File: src/rtl/ald_cycle_sequencer_if.sv
// ald_cycle_sequencer_if: board-side bundle for the ALD cycle sequencer.
//   master : drives tick/start/stop/sensors/presets, observes actuators and status
//   slave  : the sequencer; consumes controls/presets, drives actuators and status
//   Signals: tick, start, stop, temp_ok, pressure_ok, pulse_pre, purge_pre,
//            gap_pre, cycles_pre -> valve, vac_valve, vac_pump, heater, busy,
//            done, fault, cycle_cnt, ch_idx, state
interface ald_cycle_sequencer_if #(
  parameter int unsigned N_CH = 2,
  parameter int unsigned TW   = 32,
  parameter int unsigned CW   = 16
);
  localparam int unsigned CHW = (N_CH > 1) ? $clog2(N_CH) : 1;

  logic                 tick;
  logic                 start;
  logic                 stop;
  logic                 temp_ok;
  logic                 pressure_ok;
  logic [N_CH*TW-1:0]   pulse_pre;
  logic [N_CH*TW-1:0]   purge_pre;
  logic [TW-1:0]        gap_pre;
  logic [CW-1:0]        cycles_pre;

  logic [N_CH-1:0]      valve;
  logic                 vac_valve;
  logic                 vac_pump;
  logic                 heater;
  logic                 busy;
  logic                 done;
  logic                 fault;
  logic [CW-1:0]        cycle_cnt;
  logic [CHW-1:0]       ch_idx;
  logic [2:0]           state;

  modport master (
    output tick, start, stop, temp_ok, pressure_ok,
    output pulse_pre, purge_pre, gap_pre, cycles_pre,
    input  valve, vac_valve, vac_pump, heater, busy, done, fault,
    input  cycle_cnt, ch_idx, state
  );

  modport slave (
    input  tick, start, stop, temp_ok, pressure_ok,
    input  pulse_pre, purge_pre, gap_pre, cycles_pre,
    output valve, vac_valve, vac_pump, heater, busy, done, fault,
    output cycle_cnt, ch_idx, state
  );
endinterface

File: src/rtl/ald_cycle_sequencer.sv
// ald_cycle_sequencer: ALD cycle sequencer. Pump-down, thermal stabilisation,
// then per cycle each of N_CH precursor channels runs pulse -> gap -> purge,
// repeated for the snapshotted cycle count. All durations are in ticks.
// Ports:
//   clk  : system clock
//   rst  : asynchronous active-low reset
//   bus  : ald_cycle_sequencer_if.slave (controls, sensors, presets in;
//          actuators, status, cycle_cnt, ch_idx, state out; all registered)
// Optional feature (macro ALD_PRESSURE_INTERLOCK_EN): in PULSE, pressure_ok=0
// closes the valve and freezes the timer until pressure returns. Without the
// macro pressure_ok is ignored.
module ald_cycle_sequencer #(
  parameter int unsigned N_CH   = 2,
  parameter int unsigned TW     = 32,
  parameter int unsigned CW     = 16,
  parameter int unsigned PUMP_T = 200,
  parameter int unsigned STAB_T = 10000
) (
  input  logic               clk,
  input  logic               rst,
  ald_cycle_sequencer_if.slave bus
);
  localparam int unsigned CHW = (N_CH > 1) ? $clog2(N_CH) : 1;

  typedef enum logic [2:0] {
    S_IDLE  = 3'd0,
    S_PUMP  = 3'd1,
    S_STAB  = 3'd2,
    S_PULSE = 3'd3,
    S_GAP   = 3'd4,
    S_PURGE = 3'd5,
    S_DONE  = 3'd6,
    S_FAULT = 3'd7
  } state_e;

  state_e          state_q, state_d;
  logic [TW-1:0]   acc_q, acc_d;
  logic [CHW-1:0]  ch_q, ch_d;
  logic [CW-1:0]   cnt_q, cnt_d;
  logic            done_q, done_d;
  logic            fault_q, fault_d;
  logic            start_prev_q;

  logic [TW-1:0]   pulse_q [N_CH];
  logic [TW-1:0]   purge_q [N_CH];
  logic [TW-1:0]   gap_q;
  logic [CW-1:0]   cycles_q;

  logic [N_CH-1:0] valve_q, valve_d;
  logic            vac_valve_q, vac_valve_d;
  logic            vac_pump_q, vac_pump_d;
  logic            heater_q, heater_d;
  logic            busy_q, busy_d;

  logic            snap_en;
  logic            start_edge_c;
  logic            press_ok_c;
  logic [CW-1:0]   cnt_inc_c;

  assign start_edge_c = bus.start & ~start_prev_q;

`ifdef ALD_PRESSURE_INTERLOCK_EN
  assign press_ok_c = bus.pressure_ok;
`else
  assign press_ok_c = 1'b1;
`endif

  // Completed-cycle count never runs past the requested cycle count
  assign cnt_inc_c = (cnt_q < cycles_q) ? cnt_q + CW'(1) : cnt_q;

  // State, timer, counters and snapshot registers
  always_ff @(posedge clk or negedge rst) begin
    if (!rst) begin
      state_q      <= S_IDLE;
      acc_q        <= '0;
      ch_q         <= '0;
      cnt_q        <= '0;
      done_q       <= 1'b0;
      fault_q      <= 1'b0;
      start_prev_q <= 1'b0;
      gap_q        <= '0;
      cycles_q     <= '0;
      for (int k = 0; k < N_CH; k++) begin
        pulse_q[k] <= '0;
        purge_q[k] <= '0;
      end
      valve_q      <= '0;
      vac_valve_q  <= 1'b0;
      vac_pump_q   <= 1'b0;
      heater_q     <= 1'b0;
      busy_q       <= 1'b0;
    end else begin
      state_q      <= state_d;
      acc_q        <= acc_d;
      ch_q         <= ch_d;
      cnt_q        <= cnt_d;
      done_q       <= done_d;
      fault_q      <= fault_d;
      start_prev_q <= bus.start;
      if (snap_en) begin
        gap_q    <= bus.gap_pre;
        cycles_q <= bus.cycles_pre;
        for (int k = 0; k < N_CH; k++) begin
          pulse_q[k] <= bus.pulse_pre[k*TW +: TW];
          purge_q[k] <= bus.purge_pre[k*TW +: TW];
        end
      end
      valve_q      <= valve_d;
      vac_valve_q  <= vac_valve_d;
      vac_pump_q   <= vac_pump_d;
      heater_q     <= heater_d;
      busy_q       <= busy_d;
    end
  end

  // Next-state, timer and counter logic; outputs decoded from next state
  always_comb begin
    state_d     = state_q;
    acc_d       = acc_q;
    ch_d        = ch_q;
    cnt_d       = cnt_q;
    done_d      = done_q;
    fault_d     = fault_q;
    snap_en     = 1'b0;
    valve_d     = '0;
    vac_valve_d = 1'b0;
    vac_pump_d  = 1'b0;
    heater_d    = 1'b0;
    busy_d      = 1'b0;

    if (bus.stop) begin
      state_d = S_IDLE;
    end else begin
      case (state_q)
        S_IDLE, S_DONE: begin
          if (start_edge_c) begin
            snap_en = 1'b1;
            ch_d    = '0;
            cnt_d   = '0;
            done_d  = 1'b0;
            fault_d = 1'b0;
            state_d = (bus.cycles_pre == '0) ? S_DONE : S_PUMP;
          end
        end
        S_PUMP: begin
          if (acc_q >= TW'(PUMP_T))  state_d = S_STAB;
          else if (bus.tick)         acc_d   = acc_q + TW'(1);
        end
        S_STAB: begin
          // Stabilisation needs STAB_T consecutive in-range ticks
          if (acc_q >= TW'(STAB_T))  state_d = S_PULSE;
          else if (!bus.temp_ok)     acc_d   = '0;
          else if (bus.tick)         acc_d   = acc_q + TW'(1);
        end
        S_PULSE: begin
          if (!bus.temp_ok)                      state_d = S_FAULT;
          else if (acc_q >= pulse_q[ch_q])       state_d = S_GAP;
          else if (bus.tick && press_ok_c)       acc_d   = acc_q + TW'(1);
        end
        S_GAP: begin
          if (!bus.temp_ok)                      state_d = S_FAULT;
          else if (acc_q >= gap_q)               state_d = S_PURGE;
          else if (bus.tick)                     acc_d   = acc_q + TW'(1);
        end
        S_PURGE: begin
          if (!bus.temp_ok) begin
            state_d = S_FAULT;
          end else if (acc_q >= purge_q[ch_q]) begin
            if (ch_q < CHW'(N_CH - 1)) begin
              ch_d    = ch_q + CHW'(1);
              state_d = S_PULSE;
            end else begin
              ch_d    = '0;
              cnt_d   = cnt_inc_c;
              state_d = (cnt_inc_c == cycles_q) ? S_DONE : S_PULSE;
            end
          end else if (bus.tick) begin
            acc_d = acc_q + TW'(1);
          end
        end
        S_FAULT: ;
        default: state_d = S_IDLE;
      endcase
    end

    // Timer restarts on every state entry
    if (state_d != state_q) acc_d = '0;
    if (state_d == S_DONE)  done_d  = 1'b1;
    if (state_d == S_FAULT) fault_d = 1'b1;

    case (state_d)
      S_PUMP: begin
        vac_pump_d  = 1'b1;
        vac_valve_d = 1'b1;
        heater_d    = 1'b1;
      end
      S_STAB, S_GAP: begin
        vac_pump_d = 1'b1;
        heater_d   = 1'b1;
      end
      S_PULSE: begin
        valve_d    = press_ok_c ? (N_CH'(1) << ch_d) : '0;
        vac_pump_d = 1'b1;
        heater_d   = 1'b1;
      end
      S_PURGE: begin
        vac_valve_d = 1'b1;
        vac_pump_d  = 1'b1;
        heater_d    = 1'b1;
      end
      S_DONE, S_FAULT: vac_pump_d = 1'b1;
      default: ;
    endcase
    busy_d = (state_d != S_IDLE) && (state_d != S_DONE);
  end

  assign bus.valve     = valve_q;
  assign bus.vac_valve = vac_valve_q;
  assign bus.vac_pump  = vac_pump_q;
  assign bus.heater    = heater_q;
  assign bus.busy      = busy_q;
  assign bus.done      = done_q;
  assign bus.fault     = fault_q;
  assign bus.cycle_cnt = cnt_q;
  assign bus.ch_idx    = ch_q;
  assign bus.state     = state_q;
endmodule

File: src/flat_wrapper.sv
// flat-port wrapper written by rule: the top's interface ports become plain ports
module ald_cycle_sequencer_flat 
#(
  parameter int unsigned N_CH   = 2,
  parameter int unsigned TW     = 32,
  parameter int unsigned CW     = 16,
  parameter int unsigned PUMP_T = 200,
  parameter int unsigned STAB_T = 10000
)
  (clk, rst, bus_tick, bus_start, bus_stop, bus_temp_ok, bus_pressure_ok, bus_pulse_pre, bus_purge_pre, bus_gap_pre, bus_cycles_pre, bus_valve, bus_vac_valve, bus_vac_pump, bus_heater, bus_busy, bus_done, bus_fault, bus_cycle_cnt, bus_ch_idx, bus_state);
  ald_cycle_sequencer_if #(.N_CH(N_CH), .TW(TW), .CW(CW)) bus_i ();
  input  logic clk;
  input  logic rst;
  input wire logic [$bits(bus_i.tick)-1:0] bus_tick;
  input wire logic [$bits(bus_i.start)-1:0] bus_start;
  input wire logic [$bits(bus_i.stop)-1:0] bus_stop;
  input wire logic [$bits(bus_i.temp_ok)-1:0] bus_temp_ok;
  input wire logic [$bits(bus_i.pressure_ok)-1:0] bus_pressure_ok;
  input wire logic [$bits(bus_i.pulse_pre)-1:0] bus_pulse_pre;
  input wire logic [$bits(bus_i.purge_pre)-1:0] bus_purge_pre;
  input wire logic [$bits(bus_i.gap_pre)-1:0] bus_gap_pre;
  input wire logic [$bits(bus_i.cycles_pre)-1:0] bus_cycles_pre;
  output wire logic [$bits(bus_i.valve)-1:0] bus_valve;
  output wire logic [$bits(bus_i.vac_valve)-1:0] bus_vac_valve;
  output wire logic [$bits(bus_i.vac_pump)-1:0] bus_vac_pump;
  output wire logic [$bits(bus_i.heater)-1:0] bus_heater;
  output wire logic [$bits(bus_i.busy)-1:0] bus_busy;
  output wire logic [$bits(bus_i.done)-1:0] bus_done;
  output wire logic [$bits(bus_i.fault)-1:0] bus_fault;
  output wire logic [$bits(bus_i.cycle_cnt)-1:0] bus_cycle_cnt;
  output wire logic [$bits(bus_i.ch_idx)-1:0] bus_ch_idx;
  output wire logic [$bits(bus_i.state)-1:0] bus_state;
  assign bus_i.tick = bus_tick;
  assign bus_i.start = bus_start;
  assign bus_i.stop = bus_stop;
  assign bus_i.temp_ok = bus_temp_ok;
  assign bus_i.pressure_ok = bus_pressure_ok;
  assign bus_i.pulse_pre = bus_pulse_pre;
  assign bus_i.purge_pre = bus_purge_pre;
  assign bus_i.gap_pre = bus_gap_pre;
  assign bus_i.cycles_pre = bus_cycles_pre;
  assign bus_valve = bus_i.valve;
  assign bus_vac_valve = bus_i.vac_valve;
  assign bus_vac_pump = bus_i.vac_pump;
  assign bus_heater = bus_i.heater;
  assign bus_busy = bus_i.busy;
  assign bus_done = bus_i.done;
  assign bus_fault = bus_i.fault;
  assign bus_cycle_cnt = bus_i.cycle_cnt;
  assign bus_ch_idx = bus_i.ch_idx;
  assign bus_state = bus_i.state;
  ald_cycle_sequencer #(.N_CH(N_CH), .TW(TW), .CW(CW), .PUMP_T(PUMP_T), .STAB_T(STAB_T)) u_core (.clk(clk), .rst(rst), .bus(bus_i));
endmodule
File: config.mk
export PLATFORM = asap7
export DESIGN_NAME = ald_cycle_sequencer_flat
export DESIGN_NICKNAME = d
export VERILOG_FILES = /design/src/rtl/ald_cycle_sequencer_if.sv /design/src/rtl/ald_cycle_sequencer.sv /design/src/flat_wrapper.sv
export SDC_FILE = /design/constraint.sdc
export NUM_CORES = 1
export LEC_CHECK = 0
export ABC_CLOCK_PERIOD_IN_PS = 2140
export BUFFER_PORTS_ARGS = -buffer_cell BUFx2_ASAP7_75t_R
export CORE_AREA = 0.5 0.5 24.2 24.4
export CORNER = WC
export DETAILED_ROUTE_END_ITERATION = 8
export DIE_AREA = 0 0 24.7 24.9
export GPL_ROUTABILITY_DRIVEN = 0
export MAX_ROUTING_LAYER = M5
export PLACE_DENSITY_LB_ADDON = 0.25
export RECOVER_POWER = 25
export SLEW_MARGIN = 0
export SYNTH_ARGS = -nofsm -noshare
export SYNTH_HDL_FRONTEND = slang
export SYNTH_SLANG_ARGS = --single-unit
File: constraint.sdc
# times in ps, capacitances in fF
create_clock -name clk -period 2140 [get_ports clk]
set_clock_uncertainty 20 [all_clocks]
set_input_delay 428 -clock clk [delete_from_list [all_inputs] [get_ports clk]]
set_output_delay 428 -clock clk [all_outputs]
set_load 1 [all_outputs]
==> results.ini <==
[outcome]
status=finished with violations
violations=max-slew violations

[power_and_ir_drop]
sw_frac_of_total=0.316
power_density_nw_per_um2=1190
switching_power_mw=0.0953
intPower_mw=0.204
power_frac_comb=0.321
power_leakage_nw=2620
power_frac_seq=0.389
ir_worst_vdd_v=0.000515
p_clk_frac=0.290

[logic_synthesis]
synth_xor_area_frac=0.0483
synth.area.top_cells=DFFASRHQNx1, AO21x1, AND2x2, NOR2x1, OA21x2
synth_commonest_cells=DFFASRHQNx1, AO21x1, INVx1
synth_compound_area_frac=0.242
ys_dominant_reg_cell=DFFASRHQNx1
syn_area_per_cell_um2=0.135
synth_area_leader_cell=DFFASRHQNx1
ys_warn_count=1
syn_area_um2=222
synthMostInstantiatedCell=DFFASRHQNx1
synth_comb_area_leader=compound AO/OA/AOI/OAI gates
async_flop_share=1.00
synth-simple-area-share=0.227
synthAdderAreaFrac=0.0106
synth_top_area_share=0.404
yosysSeqAreaShare=0.404
synth-seq-cells=237
synth_cells=1642
ys_types=37

[route]
drt-vias-per-instance=7.48
dr.pass1.iters=4
drc=0
wl_per_cell_um=2.42
detail-route-antenna-nets=0
vias=16400
routed_wirelength_um=5310
drt-initial-drc-count=475

[clocking]
clk_pin_slew_ps=23
cts_setup_buffers=0
h-tree-depth=1
cts_made_buffers=16
cts_resized=0
clk_latency_ps=124
root_buffer=BUFx8
cts_tree=done
clockBufferDepth=3
cts.sinks=237
holdBufCountCts=0

[worst_setup_path]
crit_top_cell=AO21x1
cp_slowest_cell=BUFx2
start_kind=register
critical_path_arrival_ps=1327
cp_max_fo=38
worstSetupPathType=register to register
path_buf_inv=4
cp-end-kind=register
critPathMaxStageDelay_ps=131
crit_chain=BUFx5 -> BUFx16f -> BUFx2 -> AND2x2 -> AO21x1 -> XNOR2x2 -> OR5x1 -> AO211x2 -> AO31x2 -> AO21x1 -> AO21x1 -> AND4x1 -> BUFx2 -> NAND2x1 -> OA21x2 -> OA21x2
critical_path_required_ps=2211
cp_top_family=buffers and inverters

[sta]
finalHoldViolCount=0
setup-tns-final_ps=0
fin_crit_sh=0.587
grt_setup_unrepaired=no
worst_slew_pin_slew_ps=591
fin_ws_ps=885
setup_viol=0
max_slew_margin=-0.846
finalCriticalPeriod_ps=1255
max_freq_ghz=0.797
slew_viol_final=213

[final_layout]
syn_to_final_growth_pct=13.8
insertedDiodeCount=0
postLayoutCoreUtil=0.450
num-nets-final=2190
drive_gt1_frac=0.326

[floorplanning]
core_area_um2=562
die_w_um=24.7
rows=88
io_pins=211
fp.dieH_um=24.9
die_area_um2=615
start_util=0.396

[global_routing]
first_global_vias=14900
grt_pass1_wl_um=8080
grt_overflow_total=0
globalRouteTotalUtil=0.133
grt_max_degree=85

[min_path]
hold_path_class=register to register

[placement]
dp_slack_ps=802
port_buffers=209
hpwlAfterDp_um=3890

[run]
cap_violations=0

==> final timing paths <==
| check | from | endpoint | slack, ps | cells past startpoint |
|---|---|---|---|---|
| max in group asynchronous | rst | u_core.bus.state[2] | 1113 | 3 |
| max | u_core.bus.ch_idx | u_core.acc_q[21] | 885 | 16 |
| max reg2reg | u_core.bus.ch_idx | u_core.acc_q[21] | 885 | 16 |
| min | u_core.bus.done | u_core.bus.done | 64 | 1 |
| min in group asynchronous | rst | u_core.pulse_q[17] | 422 | 1 |
| min reg2reg | u_core.bus.done | u_core.bus.done | 64 | 1 |
==> cells by family (layout without fill, tap and decap cells) <==
| logic type | count (synthesis) | in the layout |
|---|---|---|
| AND/OR/NAND/NOR | 549 | 549 |
| AO/OA/AOI/OAI | 503 | 503 |
| buffers and inverters | 267 | 406 |
| flip-flops | 237 | 237 |
| XOR/XNOR | 67 | 67 |
| adder cells (fa/ha/maj) | 18 | 18 |
| other | 1 | 237 |
==> registers in the layout (all words and copies together) (netlist names), 2 cells and up <==
name,cells
u_core.bus.state,3
u_core.bus.valve,2
u_core.gap_q,32
u_core.pulse_q,64
u_core.acc_q,32
u_core.bus.cycle_cnt,16
u_core.cycles_q,16
u_core.purge_q,64
==> layer usage <==
metal,up-vias,track usage,wire length [um]
M5,0,0.0187,140
M2,9287,0.259,2190
M7,-,-,0
M1,6080,-,-
M4,150,0.0199,424
M6,0,-,0
M3,892,0.203,2550
==> cells in the final DEF, fill, tap and decap left out, types with 20 or more instances in the layout <==
cell         count
DFFASRHQNx1    237
TIEHIx1        237
BUFx2          221
AO21x1         218
INVx1          151
AND2x2         137
NOR2x1         129
OA21x2         105
NAND2x1        101
XNOR2x2         62
AOI21x1         48
AND4x1          32
OR4x1           30
AND3x1          30
OR3x1           27
OR2x2           26
AO22x1          25
OA211x2         24
OAI21x1         22
OR5x1           20
==> power groups by stage <==
stage | Sequential (mW) | Combinational (mW) | Clock (mW)
finish | 0.117 | 0.0970 | 0.0875
global route | 0.119 | 0.102 | 0.0922
CTS | 0.117 | 0.0969 | 0.0886
detailed placement | 0.119 | 0.0966 | 0
global placement | 0.119 | 0.0956 | 0
floorplan | 0.117 | 0.0817 | 0
==> per-stage QoR <==
| stage | total power [mW] | hold WS (ps) | instances | area, um^2 |
|---|---|---|---|---|
| 4_1_cts | 0.303 | 64.6 | 2192 | 253 |
| 2_1_floorplan | 0.198 | 59.3 | 1878 | 233 |
| 6_report | 0.302 | 63.6 | 2193 | 253 |
| 3_3_place_gp | 0.214 | 66.1 | 2164 | 246 |
| 5_1_grt | 0.313 | 68.7 | 2193 | 253 |
| 3_5_place_dp | 0.215 | 64.9 | 2164 | 246 |
==> area by class of cell <==
| type | instances | area [um^2] |
|---|---|---|
| flip-flops and latches | 237 | 89.8 |
| well taps | 176 | 5.13 |
| multi-input cells | 1137 | 117 |
| clock buffers | 25 | 6.36 |
| repair buffers | 226 | 17.0 |
| clock inverters | 3 | 0.306 |
| tie cells | 237 | 10.4 |
| fillers | 2927 | 309 |
| inverters | 152 | 6.66 |
Note: power is estimated with default switching activity, not from simulation.
